$ cat config.mk
export PLATFORM = asap7
export DESIGN_NAME = ps2_scan_fifo
export DESIGN_NICKNAME = d
export VERILOG_FILES = /design/src/rtl/ps2_scan_fifo.sv
export SDC_FILE = /design/constraint.sdc
export NUM_CORES = 1
export LEC_CHECK = 0
export BUFFER_PORTS_ARGS = -buffer_cell BUFx2_ASAP7_75t_R
export CORE_ASPECT_RATIO = 1.5
export CORE_MARGIN = 1.5
export CORE_UTILIZATION = 40
export CORNER = TC
export DETAILED_ROUTE_END_ITERATION = 10
export GPL_TIMING_DRIVEN = 0
export PLACE_DENSITY = 0.63
export SLEW_MARGIN = 15
export SYNTH_ARGS = -nofsm -noshare
export SYNTH_HDL_FRONTEND = slang
export SYNTH_SLANG_ARGS = --single-unit
$ cat constraint.sdc
# times in ps, capacitances in fF
create_clock -name clk -period 610 [get_ports clk]
set_input_delay 91.5 -clock clk [delete_from_list [all_inputs] [get_ports clk]]
set_output_delay 91.5 -clock clk [all_outputs]
set_load 1 [all_outputs]
$ cat src/rtl/ps2_scan_fifo.sv
// ps2_scan_fifo: PS/2 device-to-host receiver with scancode FIFO and packed 32-bit status word.
module ps2_scan_fifo #(
  parameter int DEPTH = 8,
  parameter int TIMEOUT = 50000
) (
  input  logic        clk,
  input  logic        rst,
  input  logic        ps2clk,
  input  logic        ps2data,
  input  logic        rd,
  output logic        irq,
  output logic [31:0] out
);
  localparam int AW = $clog2(DEPTH);
  localparam int TW = $clog2(TIMEOUT);
  typedef enum logic [1:0] {IDLE, RECV, CHECK} state_t;
  state_t state;
  logic ck1, ck2, ckp, d1, d2, half;
  logic [3:0] bitcnt;
  logic [9:0] sh;
  logic [TW-1:0] tcnt;
  logic [7:0] mem [DEPTH];
  logic [AW-1:0] rp, wp, rp_n, wp_n;
  logic [3:0] cnt, cnt_n;
  logic ovf, ferr, ovf_n, ferr_n;
  logic fall, valid, push, pop, acc;
  logic [7:0] head_n;
  // Next-state FIFO view so out can reflect the edge that pushes or pops.
  always_comb begin
    fall = ckp & ~ck2;
    valid = (^sh[8:0]) & sh[9];
    push = (state == CHECK) & valid;
    pop = rd & (cnt != 4'd0);
    acc = push & ((cnt != 4'(DEPTH)) | pop);
    rp_n = pop ? rp + AW'(1) : rp;
    wp_n = acc ? wp + AW'(1) : wp;
    cnt_n = cnt + 4'(acc) - 4'(pop);
    ovf_n = (ovf & ~rd) | (push & ~acc);
    ferr_n = (ferr & ~rd) | ((state == CHECK) & ~valid);
    head_n = (cnt_n == 4'd0) ? 8'h00 : (acc && wp == rp_n) ? sh[7:0] : mem[rp_n];
  end
  always_ff @(posedge clk or posedge rst) begin
    if (rst) begin
      {ck1, ck2, ckp, d1, d2} <= 5'b11111;
      state <= IDLE;
      bitcnt <= 4'd0;
      sh <= 10'd0;
      tcnt <= '0;
      half <= 1'b0;
    end else begin
      {ck1, ck2, ckp} <= {ps2clk, ck1, ck2};
      {d1, d2} <= {ps2data, d1};
      case (state)
        IDLE: begin
          tcnt <= '0;
          half <= 1'b0;
          if (fall && !d2) begin
            state <= RECV;
            bitcnt <= 4'd1;
          end
        end
        RECV: begin
          if (fall) begin
            sh <= {d2, sh[9:1]};
            bitcnt <= bitcnt + 4'd1;
            tcnt <= '0;
            half <= 1'b0;
            if (bitcnt == 4'd10) state <= CHECK;
          end else if (tcnt == TW'(TIMEOUT - 1)) begin
            state <= IDLE;
            bitcnt <= 4'd0;
          end else begin
            half <= ~half;
            if (half) tcnt <= tcnt + TW'(1);
          end
        end
        default: begin
          state <= IDLE;
          bitcnt <= 4'd0;
        end
      endcase
    end
  end
  always_ff @(posedge clk or posedge rst) begin
    if (rst) begin
      rp <= '0;
      wp <= '0;
      cnt <= 4'd0;
      ovf <= 1'b0;
      ferr <= 1'b0;
      irq <= 1'b0;
      out <= 32'd0;
    end else begin
      rp <= rp_n;
      wp <= wp_n;
      cnt <= cnt_n;
      ovf <= ovf_n;
      ferr <= ferr_n;
      irq <= acc;
      out <= {cnt_n != 4'd0, ovf_n, ferr_n, 9'd0, cnt_n, 8'd0, head_n};
    end
  end
  always_ff @(posedge clk)
    if (acc) mem[wp] <= sh[7:0];
endmodule

==> impl_results.md, run 1 <==
* Nets at 791
* Required time reported for the critical path endpoint at 672 ps
* Non-Filler Instances at 934
* Vias after detailed routing at about 5800
* Seq/Total Area, Yosys at 45.0%
* Post-synthesis register bit count at 124
* Achievable clock frequency at between 1500 and 2000 MHz
* Standby leakage power at 0.0926 µW
* Number of ports placed on the die boundary at 38
* M3 Wirelength at 943 µm
* Cell count after placement at 902
* Worst reg2reg path depth at 15
* HP Start: ps2data
* Gate Count Post-Synth at 668
* CP Class: flip-flop to flip-flop
* Routed wire per std cell at 1.90 µm
* Maximum vdd drop at 2540 µV
* # rows at 68
* M4 wire length at 100 µm
* Ratio of cells with drive above 1 in the final layout at 35.0%
* Yosys top cell area share at between 20% and 30%
* Number of buffers inserted by hold repair at cts at 0
* WL final at 1.77 mm
* Setup tns final at 0 ps
* Unrepaired setup endpoints after global routing: no
* Ranking of synthesized cells by instance count: AND2x2_ASAP7_75t_R, AOI21x1_ASAP7_75t_R, INVx1_ASAP7_75t_R
* Clock Tree Root: BUFx4_ASAP7_75t_R
* Placed wire-length estimate after detailed placement at 1.31 mm
* Critical path launch point type: flip-flop
* H-tree lvl count at 4
* ANT cells at 0
* Post-DR vias/cell at 6.22
* TritonCTS clock tree: built
* Antenna Violating Nets Remaining at 0
* Final worst path period share at approximately 85%
* Async SR Flop Fraction at between 40% and 50%
* Hold EP: d1$_DFF_PP1_
* Pin count of the biggest net entering global routing at 21
* Post-synth top flop: DFFHQNx1_ASAP7_75t_R
* Reg2Reg Launch Point: sh[5]$_DFFE_PP0P_
* Worst-case clock skew at 5.13 ps
* Library cell occupying the most area in the post-synthesis netlist: DFFASRHQNx1_ASAP7_75t_R
* GRT Resource Usage Total at 6.89%
* Mapped Area at 91.9 µm²
* DRC violations left at 0
* Number of clock sinks seen by CTS at 124
* Fin. max-slew vios at 0
* Synth area leaders: DFFASRHQNx1_ASAP7_75t_R, DFFHQNx1_ASAP7_75t_R, AOI21x1_ASAP7_75t_R
* Mean Syn Cell Area at 0.138 µm²
* Starting density of the core at 40.5%
* Slew of the pin with the lowest slew margin at 83.7 ps
* Yosys warns at 1
* Most common cell in the netlist: AND2x2_ASAP7_75t_R
* Area grow syn2layout at 16.8%
* Cell depth of the worst hold path at 1
* M2 Routed Length at 691 µm
* Number of violations reported at the end of detailed-routing iteration 0 at 135
* Placeable core region at 227 µm²
* Port Buffer Count at 20
* Number of library cell types mapped by synthesis at 39
* Clock tree buffer depth at 2
* Worst hold-check path type: input pin to flip-flop
* Resized Gates After CTS at 0
* Global route overflow at 0
* Die X at 15.4 µm
* Post-layout min period at 522 ps
* CP Max Fanout at 9
* Number of global-route vias before repair at 5427
* Register-to-Register Setup Slack at ~88 ps
* Number of iterations in the first detailed-routing pass at 4
* Overall die area at 332 µm²
* Post-CTS clock slew at the launch and capture registers of the worst setup and hold paths at 15 ps
* Number of buffers created by CTS at 17
* Power per standard cell area at 10100 mW/mm²
* Worst setup EP type: flip-flop
* Global placer's final weighted congestion at ~0.55
* Number of endpoints failing setup at the final stage at 0
* Hold Violations, Final at 0
* First-pass GRT wire length at 2.84 mm
* Normalized max-slew margin at between 70% and 80%
* Number of post-CTS setup repair buffers at 0
* Critical register-to-register path endpoint: out[7]$_DFF_PP0_
* Die Ht at 21.6 µm
* Critical path arrival at 584 ps
* Status: finished clean
* Later-pin clock latency in the skew report at 84 ps
* Max-capacitance violation count at 0
-- state kept, by name, summed over array words and instances, names as in the netlist --
signal / count
state: 2
out: 12
wp: 3
ck1: 1
sh: 10
cnt: 3
half: 1
irq: 1
ck2: 1
d1: 1
rp: 3
d2: 1
tcnt: 16
ckp: 1
bitcnt: 4
mem: 64
-- power breakdown --
part | internal, µW | switching, µW | leakage, µW
logic | 239 | 254 | 0.0600
clock network | 187 | 107 | 0.00885
registers | 273 | 26.9 | 0.0238
total | 699 | 387 | 0.0926
-- through the flow --
step                hold WS (ps)  worst slack [ps]  total power, µW  instance area (µm²)  util (%)
floorplan                   46.6               114              719                 95.2         -
global placement            46.8              89.0              796                  101      44.3
detailed placement          47.7              85.5              799                  101      44.7
CTS                         5.26              87.4             1090                  107      47.3
global route                2.22              71.6             1120                  107      47.3
finish                      8.86              88.5             1090                  107      47.3
-- cells by family (layout without fill, tap and decap cells) --
group,count (synthesis),in the layout,synth area share [%]
xor+xnor,30,30,5.30
simple gates,240,240,24.1
compound gates,135,135,16.6
fa+ha+maj,1,1,0.222
flops,124,124,45.0
other cells,2,77,0.0951
buf+inv,136,191,8.71
-- metal layers --
layer	vias up	GRT usage [%]	share of wire, %
M1	2341	-	-
M2	3229	15.1	39
M3	208	14.6	53
M4	34	1.99	5.6
M5	0	1.77	2.0
M6	0	0	0
M7	-	0	0
-- layout make-up --
| type | instances | area (µm²) |
|---|---|---|
| inverters | 78 | 3.47 |
| plain buffers | 58 | 4.55 |
| well taps | 136 | 3.97 |
| multi-input cells | 406 | 42.4 |
| clock buffers | 23 | 5.21 |
| repair buffers | 23 | 2.22 |
| clock inverters | 9 | 0.787 |
| tie cells | 77 | 3.37 |
| fillers | 1171 | 120 |
| flip-flops and latches | 124 | 41.4 |
-- layout by cell type (no fill, tap or decap), types with 5 or more instances in the layout --
master | netlist | layout
OA211x2_ASAP7_75t_R | 21 | 21
AO21x1_ASAP7_75t_R | 14 | 14
AOI21x1_ASAP7_75t_R | 77 | 77
BUFx10_ASAP7_75t_R | 0 | 18
OR3x1_ASAP7_75t_R | 56 | 56
NAND2x1_ASAP7_75t_R | 35 | 35
OAI21x1_ASAP7_75t_R | 7 | 7
AND3x1_ASAP7_75t_R | 8 | 8
AND2x2_ASAP7_75t_R | 79 | 79
OA21x2_ASAP7_75t_R | 12 | 12
AND4x1_ASAP7_75t_R | 19 | 19
DFFHQNx1_ASAP7_75t_R | 64 | 64
OR4x1_ASAP7_75t_R | 12 | 12
TIEHIx1_ASAP7_75t_R | 1 | 60
TIELOx1_ASAP7_75t_R | 1 | 17
DFFASRHQNx1_ASAP7_75t_R | 60 | 60
OR2x2_ASAP7_75t_R | 11 | 11
XNOR2x2_ASAP7_75t_R | 21 | 21
XOR2x2_ASAP7_75t_R | 5 | 5
AND4x2_ASAP7_75t_R | 7 | 7
INVx1_ASAP7_75t_R | 75 | 74
BUFx2_ASAP7_75t_R | 50 | 70
-- how the worst max path moves through the flow --
stage / startpoint / endpoint / depth (start not counted)
6_report: sh[5]$_DFFE_PP0P_ / out[7]$_DFF_PP0_ / 15
5_1_grt: sh[5]$_DFFE_PP0P_ / out[7]$_DFF_PP0_ / 15
4_1_cts: sh[5]$_DFFE_PP0P_ / out[6]$_DFF_PP0_ / 15
3_5_place_dp: sh[5]$_DFFE_PP0P_ / out[6]$_DFF_PP0_ / 15
3_3_place_gp: sh[5]$_DFFE_PP0P_ / out[6]$_DFF_PP0_ / 15
2_1_floorplan: sh[8]$_DFFE_PP0P_ / out[0]$_DFF_PP0_ / 15
-- critical path, stage by stage (launching register included) --
cell	delay (ps)
DFFASRHQNx1_ASAP7_75t_R	70
XNOR2x2_ASAP7_75t_R	44
XNOR2x1_ASAP7_75t_R	23
XNOR2x1_ASAP7_75t_R	26
XOR2x2_ASAP7_75t_R	34
OR4x1_ASAP7_75t_R	50
AO21x1_ASAP7_75t_R	30
FAx1_ASAP7_75t_R	26
XNOR2x2_ASAP7_75t_R	41
XNOR2x2_ASAP7_75t_R	30
OR2x2_ASAP7_75t_R	21
INVx1_ASAP7_75t_R	8
AND4x1_ASAP7_75t_R	16
OA211x2_ASAP7_75t_R	31
BUFx3_ASAP7_75t_R	30
AOI21x1_ASAP7_75t_R	18
No activity file was read; power rests on OpenSTA's default activity.
==> run 2, diff against run 1 <==
--- a/config.mk
+++ b/config.mk
@@ -12,7 +12,8 @@
 export CORNER = TC
 export DETAILED_ROUTE_END_ITERATION = 10
 export GPL_TIMING_DRIVEN = 0
-export PLACE_DENSITY = 0.63
+export MAX_ROUTING_LAYER = M5
+export PLACE_DENSITY = 0.65
 export SLEW_MARGIN = 15
 export SYNTH_ARGS = -nofsm -noshare
 export SYNTH_HDL_FRONTEND = slang
==> constraint.sdc (replaced) <==
# times in ps, capacitances in fF
create_clock -name clk -period 446 [get_ports clk]
set_input_delay 66.9 -clock clk [delete_from_list [all_inputs] [get_ports clk]]
set_output_delay 66.9 -clock clk [all_outputs]
set_load 1 [all_outputs]
==> impl_results.md, run 2 (same netlist as run 1, synthesis figures left out) <==
* Status: finished, violations left
* Violated checks: setup timing
* Vias after detailed routing at 5857 (+0.77%)
* Die X at 15.4 µm (unchanged)
* Sequential cell fraction of total power at 27.6% (about the same)
* Power per standard cell area at 13800 mW/mm² (+36%)
* # rows at 68 (unchanged)
* First-pass GRT wire length at 2.83 mm (-0.32%)
* Later-pin clock latency in the skew report at 85 ps (about the same)
* WL final at 1.75 mm (-1.0%)
* GRT Resource Usage Total at 8.90% (+2.0 points)
* Reg with most FFs: mem
* Post-layout min period at 495 ps (-26.8 ps)
* Post-DR vias/cell at 6.20 (-0.29%)
* Post-CTS clock slew at the launch and capture registers of the worst setup and hold paths at 14 ps (about the same)
* Clock Tree Root: BUFx4_ASAP7_75t_R
* Routed wire per std cell at 1.86 µm (-2.1%)
* Number of violations reported at the end of detailed-routing iteration 0 at 128 (-5.2%)
* Required time reported for the critical path endpoint at 509 ps (-164 ps)
* Most frequent standard cell in the layout excluding fill and tap cells: AND2x2_ASAP7_75t_R
* CP Max Fanout at 5 (-4)
* Worst setup EP type: flip-flop
* Critical path launch point type: flip-flop
* Hold Violations, Final at 0 (unchanged)
* Commonest non-fill, non-tap cells in the layout: AND2x2_ASAP7_75t_R, BUFx2_ASAP7_75t_R, AOI21x1_ASAP7_75t_R, INVx1_ASAP7_75t_R, DFFHQNx1_ASAP7_75t_R
* Area of the multi-input gates at 42.4 µm² (unchanged)
* Setup WS pre-CTS at -68.9 ps (-154 ps)
* CP Class: flip-flop to flip-flop
* Number of ports placed on the die boundary at 38 (unchanged)
* Maximum vdd drop at 4570 µV (+80%)
* Overall die area at 332 µm² (unchanged)
* Standby leakage power at 0.0927 µW (+0.12%)
* Switching portion of total power at 35.3% (-0.33 points)
* Global placer's final weighted congestion at 0.595 (+7.9%)
* Clock tree buffer depth at 2 (unchanged)
* Fin. max-slew vios at 0 (unchanged)
* Placed wire-length estimate after detailed placement at 1.35 mm (+3.2%)
* Finished Cell Area at 108 µm² (+0.22%)
* Worst hold-check path type: input pin to asynchronous set/reset pin
* Combinational fraction of design power at 47.7% (+2.4 points)
* Least setup slack across all paths after layout at -48.7 ps (-137 ps)
* Storage element area at 41.4 µm² (unchanged)
* Number of iterations in the first detailed-routing pass at 3 (-1)
* Largest registers: mem (64), tcnt (16), out (12)
* FILL cells at 1179 (+0.68%)
* Placeable core region at 227 µm² (unchanged)
* Area grow syn2layout at 17.1%
* Normalized max-slew margin at 66.4% (-7.4 points)
* Starting density of the core at 40.5% (unchanged)
* Global route overflow at 0 (unchanged)
* Number of flip-flops in the largest register at 64 (unchanged)
* Nets at 801 (+1.3%)
* DRC violations left at 0 (unchanged)
* Worst-case clock skew at 5.97 ps (+0.841 ps)
* Number of global-route vias before repair at 5681 (+4.7%)
* Placed instance area at 101 µm² (-0.17%)
* Die Ht at 21.6 µm (unchanged)
* Number of clock sinks seen by CTS at 124 (unchanged)
* Unrepaired setup endpoints after global routing: yes
* Number of buffers created by CTS at 17 (unchanged)
* Max-capacitance violation count at 0 (unchanged)
* Critical path arrival at 557 ps (-26 ps)
* ANT cells at 0 (unchanged)
* Clk pwr share at 24.7% (-2.4 points)
* Port Buffer Count at 20 (unchanged)
* Int Power at 960 µW (+37%)
* Antenna Violating Nets Remaining at 0 (unchanged)
* Ratio of cells with drive above 1 in the final layout at 35.8% (+0.80 points)
* H-tree lvl count at 4 (unchanged)
* Psw at 524 µW (+35%)
* TritonCTS clock tree: built
* Pin count of the biggest net entering global routing at 23 (+9.5%)
* Slew of the pin with the lowest slew margin at 107 ps (+23.7 ps)
* Final worst path period share at 111% (+25 points)
* Achievable clock frequency at 2020 MHz (+5.4%)
* Number of endpoints failing setup at the final stage at 9 (+9)
-- run 2: final timing paths --
| kind | start | end | slack, ps | cells after the start |
|---|---|---|---|---|
| worst min-delay path | rst | irq$_DFF_PP0_ | 6 | 2 |
| max in group asynchronous | rst | ck2$_DFF_PP1_ | 317 | 4 |
| worst max-delay path | sh[5]$_DFFE_PP0P_ | out[0]$_DFF_PP0_ | -49 | 15 |
| min in group clk | ps2clk | ck1$_DFF_PP1_ | 18 | 3 |
| worst max register to register | sh[5]$_DFFE_PP0P_ | out[0]$_DFF_PP0_ | -49 | 15 |
| worst min register to register | ck1$_DFF_PP1_ | ck2$_DFF_PP1_ | 43 | 1 |
-- run 2: critical path, stage by stage, from the launching register on --
cell	delay, ps
DFFASRHQNx1_ASAP7_75t_R	63
XNOR2x2_ASAP7_75t_R	41
XNOR2x1_ASAP7_75t_R	23
XNOR2x1_ASAP7_75t_R	27
XOR2x2_ASAP7_75t_R	31
OR4x1_ASAP7_75t_R	43
AO21x1_ASAP7_75t_R	29
FAx1_ASAP7_75t_R	24
XNOR2x2_ASAP7_75t_R	41
XNOR2x2_ASAP7_75t_R	29
OR2x2_ASAP7_75t_R	21
INVx1_ASAP7_75t_R	8
AND4x1_ASAP7_75t_R	17
OA211x2_ASAP7_75t_R	36
BUFx6f_ASAP7_75t_R	24
AOI21x1_ASAP7_75t_R	14
-- run 2: final cells by class --
| type | instances | share of cell area, % |
|---|---|---|
| multi-input combinational | 406 | 39.4 |
| sequential | 124 | 38.5 |
| clock buffer | 29 | 4.88 |
| buffer | 58 | 4.28 |
| tap | 136 | 3.68 |
| inverter | 78 | 3.22 |
| tie | 77 | 3.13 |
| timing repair buffer | 33 | 2.71 |
| clock inverter | 3 | 0.203 |
-- run 2: metrics by stage --
stage	cells	hold WS, ps	total power (µW)	TNS [ps]	util (%)
floorplan	743	46.6	985	-324	-
CTS	943	3.15	1490	-485	47.4
global route	944	2.40	1540	-550	47.4
finish	944	6.45	1480	-426	47.4
global placement	899	46.7	1100	-548	44.4
detailed placement	901	47.1	1100	-560	44.6
-- run 2: power by group through the flow --
| stage | Clock [µW] | Sequential, µW | Combinational, µW |
|---|---|---|---|
| 2_1_floorplan | 0 | 414 | 572 |
| 3_3_place_gp | 0 | 418 | 679 |
| 3_5_place_dp | 0 | 419 | 682 |
| 4_1_cts | 370 | 409 | 711 |
| 5_1_grt | 382 | 412 | 742 |
| 6_report | 367 | 409 | 708 |
-- run 2: timing repair --
action | in CTS | in global routing
endpoints found under the hold margin | 2 | 0
gates resized for setup | 1 | 1
setup endpoints to repair | 9 | 9
pin swaps | 5 | 3
hold buffers | 4 | 0
setup buffers | 5 | 1
cloned | 1 | 0
-- run 2: metal layers --
metal  track usage (%)  vias up  wire (µm)
M1                   -     2360          -
M2                12.8     3288        623
M3                16.0      171       1010
M4                1.90       38         77
M5                2.02        0         46
M6                   -        0          0
M7                   -        -          0
==> run 3, diff against run 2 <==
--- a/config.mk
+++ b/config.mk
@@ -5,6 +5,7 @@
 export SDC_FILE = /design/constraint.sdc
 export NUM_CORES = 1
 export LEC_CHECK = 0
+export ABC_AREA = 1
 export BUFFER_PORTS_ARGS = -buffer_cell BUFx2_ASAP7_75t_R
 export CORE_ASPECT_RATIO = 1.5
 export CORE_MARGIN = 1.5
==> impl_results.md, run 3 <==
* Number of violations reported at the end of detailed-routing iteration 0 at 98 (-23%)
* Library cell occupying the most area in the post-synthesis netlist: DFFASRHQNx1_ASAP7_75t_R
* Reg with most FFs: mem
* Finished Cell Area at 107 µm² (-0.62%)
* Worst setup endpoint: out[1]$_DFF_PP0_
* Ranking of synthesized cells by instance count: AO21x1_ASAP7_75t_R, NOR2x1_ASAP7_75t_R, INVx1_ASAP7_75t_R
* M4 wire length at 99 µm (+29%)
* # rows at 67 (-1.5%)
* Number of buffers created by CTS at 17 (unchanged)
* Antenna Violating Nets Remaining at 0 (unchanged)
* Post-CTS clock slew at the launch and capture registers of the worst setup and hold paths at 15 ps (about the same)
* Async SR Flop Fraction at 48.4% (unchanged)
* Post-synthesis register bit count at 124 (unchanged)
* Mapped Area at 90.3 µm² (-1.7%)
* Status: finished clean
* Synth area leaders: DFFASRHQNx1_ASAP7_75t_R, DFFHQNx1_ASAP7_75t_R, AO21x1_ASAP7_75t_R
* Fin. max-slew vios at 0 (unchanged)
* Overall die area at 327 µm² (-1.4%)
* Setup tns final at 0 ps (+426 ps)
* M3 Wirelength at 925 µm (-8.0%)
* TritonCTS clock tree: built
* Vias after detailed routing at 5723 (-2.3%)
* First-pass GRT wire length at 2.69 mm (-4.7%)
* Die X at 15.3 µm (-0.70%)
* Normalized max-slew margin at 69.0% (+2.5 points)
* Pin count of the biggest net entering global routing at 27 (+17%)
* Routed wire per std cell at 1.80 µm (-2.9%)
* Required time reported for the critical path endpoint at 509 ps (about the same)
* Number of logic stages on the critical path including buffering at 14 (-1)
* Number of endpoints failing setup at the final stage at 0 (-9)
* M2 Routed Length at 625 µm (+0.32%)
* Global route overflow at 0 (unchanged)
* ANT cells at 0 (unchanged)
* Later-pin clock latency in the skew report at 85 ps (about the same)
* Standby leakage power at 0.0867 µW (-6.5%)
* Clock tree buffer depth at 2 (unchanged)
* Register-to-Register Setup Slack at 19 ps (+67 ps)
* Maximum vdd drop at 4060 µV (-11%)
* Post-DR vias/cell at 6.11 (-1.5%)
* Worst-case clock skew at 5.62 ps (-0.347 ps)
* Commonest non-fill, non-tap cells in the layout: AO21x1_ASAP7_75t_R, NOR2x1_ASAP7_75t_R, INVx1_ASAP7_75t_R, DFFHQNx1_ASAP7_75t_R
* Final worst path period share at 95.8% (-15 points)
* Hold Violations, Final at 0 (unchanged)
* Placed wire-length estimate after detailed placement at 1.22 mm (-9.8%)
* Port Buffer Count at 20 (unchanged)
* GRT Resource Usage Total at 8.54% (-0.36 points)
* Slew of the pin with the lowest slew margin at 99.4 ps (-8.02 ps)
* Master of the slowest instance on the critical path: DFFASRHQNx1_ASAP7_75t_R
* Unrepaired setup endpoints after global routing: no
* H-tree lvl count at 4 (unchanged)
* Number of global-route vias before repair at 5391 (-5.1%)
* Area grow syn2layout at 18.4%
* Placeable core region at 222 µm² (-2.3%)
* Largest delay share family, worst path: simple AND/OR/NAND/NOR gates
* Reg2Reg Launch Point: sh[0]$_DFFE_PP0P_
* Highest cell delay on the worst timing path at 75 ps (+12 ps)
* Worst path bufs/invs at 1 (-1)
* Gate Count Post-Synth at 663 (-0.75%)
* CP Max Fanout at 5 (unchanged)
* Post-synth top flop: DFFHQNx1_ASAP7_75t_R
* Number of flip-flops in the largest register at 64 (unchanged)
* Max-capacitance violation count at 0 (unchanged)
* Worst hold-check path type: input pin to asynchronous set/reset pin
* Seq/Total Area, Yosys at 45.8% (+0.80 points)
* Placed instance area at 99.6 µm² (-1.6%)
* CP Class: flip-flop to flip-flop
* Number of iterations in the first detailed-routing pass at 4 (+1)
* Most frequent standard cell in the layout excluding fill and tap cells: AO21x1_ASAP7_75t_R
* DRC violations left at 0 (unchanged)
* Number of library cell types mapped by synthesis at 40 (+2.6%)
* Largest registers: mem (64), tcnt (16), out (12)
* Number of clock sinks seen by CTS at 124 (unchanged)
* Power per standard cell area at 14500 mW/mm² (+5.1%)
* Global placer's final weighted congestion at 0.583 (-2.1%)
* WL final at 1.69 mm (-3.8%)
* Achievable clock frequency at 2340 MHz (+16%)
* Yosys top cell area share at 25.2% (+0.44 points)
* Starting density of the core at 40.7% (+0.24 points)
* Yosys warns at 1 (unchanged)
* Worst setup EP type: flip-flop
* Post-layout min period at 427 ps (-67.4 ps)
* Mean Syn Cell Area at 0.136 µm² (-1.0%)
* Nets at 796 (-0.62%)
* Critical path launch point type: flip-flop
* Critical path arrival at 490 ps (-67 ps)
* Die Ht at 21.4 µm (-0.75%)
* Worst reg2reg path depth at 14 (-1)
* Clock Tree Root: BUFx4_ASAP7_75t_R
* Cell chain of the critical path: XOR2x1 -> NAND2x1 -> AOI21x1 -> NOR2x1 -> AOI21x1 -> NAND2x1 -> NOR2x2 -> NOR2x2 -> OAI21x1 -> FAx1 -> XOR2x2 -> INVx2 -> NOR3x1 -> AOI21x1
* Critical register-to-register path endpoint: out[1]$_DFF_PP0_
* Number of ports placed on the die boundary at 38 (unchanged)
* Crit path from: sh[0]$_DFFE_PP0P_
* Crit-path most repeated cell: AOI21x1_ASAP7_75t_R
* Most common cell in the netlist: AO21x1_ASAP7_75t_R
* FILL cells at 1117 (-5.3%)
* Ratio of cells with drive above 1 in the final layout at 22.2% (-14 points)
## run 3: changes by cell type after synthesis, moves of 21 or more
cell | previous run | this run
AO21x1_ASAP7_75t_R | 14 | 151
NOR2x1_ASAP7_75t_R | 4 | 84
AND2x2_ASAP7_75t_R | 79 | 8
OR3x1_ASAP7_75t_R | 56 | 2
AOI21x1_ASAP7_75t_R | 77 | 34
OA211x2_ASAP7_75t_R | 21 | 0
## run 3: what timing repair did
action                     CTS  global route
hold endpoints to repair    12             0
gates cloned                 0             1
gates resized for setup      0             1
setup endpoints to repair    9             9
pin swaps                    1             2
hold buffers                 5             0
setup buffers                2             3
## run 3: where the power goes
part | switching [µW] | internal, µW
Sequential | 36.9 | 366
Clock | 138 | 288
Combinational | 410 | 313
Total | 584 | 967
## run 3: layout make-up
type / count / area [µm²] / share of cell area (%)
Buffer: 48 / 4.18 / 3.91
Clock buffer: 27 / 6.04 / 5.64
Clock inverter: 4 / 0.321 / 0.300
Inverter: 74 / 3.32 / 3.11
Multi-Input combinational cell: 416 / 41.5 / 38.8
Sequential cell: 124 / 41.4 / 38.7
Tap cell: 134 / 3.91 / 3.65
Tie cell: 77 / 3.37 / 3.15
Timing Repair Buffer: 32 / 2.90 / 2.71
## run 3: worst min-delay path by stage
stage               depth (start not counted)  slack, ps       endpoint
finish                                      3          8  irq$_DFF_PP0_
global route                                3          3  irq$_DFF_PP0_
CTS                                         3          6  irq$_DFF_PP0_
detailed placement                          1         47   d2$_DFF_PP1_
global placement                            1         47  ck2$_DFF_PP1_
floorplan                                   1         47  ck2$_DFF_PP1_
## run 3: worst reg2reg max path, stage by stage (launching register included)
cell and delay [ps]:
DFFASRHQNx1_ASAP7_75t_R 75, XOR2x1_ASAP7_75t_R 38, NAND2x1_ASAP7_75t_R 17, AOI21x1_ASAP7_75t_R 17, NOR2x1_ASAP7_75t_R 16, AOI21x1_ASAP7_75t_R 21, NAND2x1_ASAP7_75t_R 28, NOR2x2_ASAP7_75t_R 19
NOR2x2_ASAP7_75t_R 22, OAI21x1_ASAP7_75t_R 23, FAx1_ASAP7_75t_R 31, XOR2x2_ASAP7_75t_R 33, INVx2_ASAP7_75t_R 16, NOR3x1_ASAP7_75t_R 34, AOI21x1_ASAP7_75t_R 17
## run 3: cells by family after synthesis
| logic type | synth area share [%] |
|---|---|
| compound gates | 23.6 |
| simple gates | 18.2 |
| flops | 45.8 |
| buf+inv | 8.28 |
| xor+xnor | 3.79 |
| other cells | 0.0968 |
| fa+ha+maj | 0.226 |
## run 3: through the flow
step / hold slack [ps] / total power, µW / worst slack (ps) / util (%) / instances
after floorplan: 46.6 / 1010 / -0.198 / - / 738
after global placement: 46.9 / 1110 / -26.7 / 44.6 / 892
after detailed placement: 47.4 / 1120 / -32.3 / 44.9 / 894
after CTS: 6.47 / 1550 / 2.07 / 48.0 / 932
after global routing: 2.85 / 1610 / 4.42 / 48.2 / 936
final: 7.80 / 1550 / 18.7 / 48.2 / 936
## run 3: per-layer routing
layer	vias up	GRT usage [%]	share of wire, %
M7	-	-	0
M6	0	-	0
M5	0	1.94	2.1
M3	209	14.3	55
M2	3161	13.5	37
M1	2318	-	-
M4	35	2.03	5.9
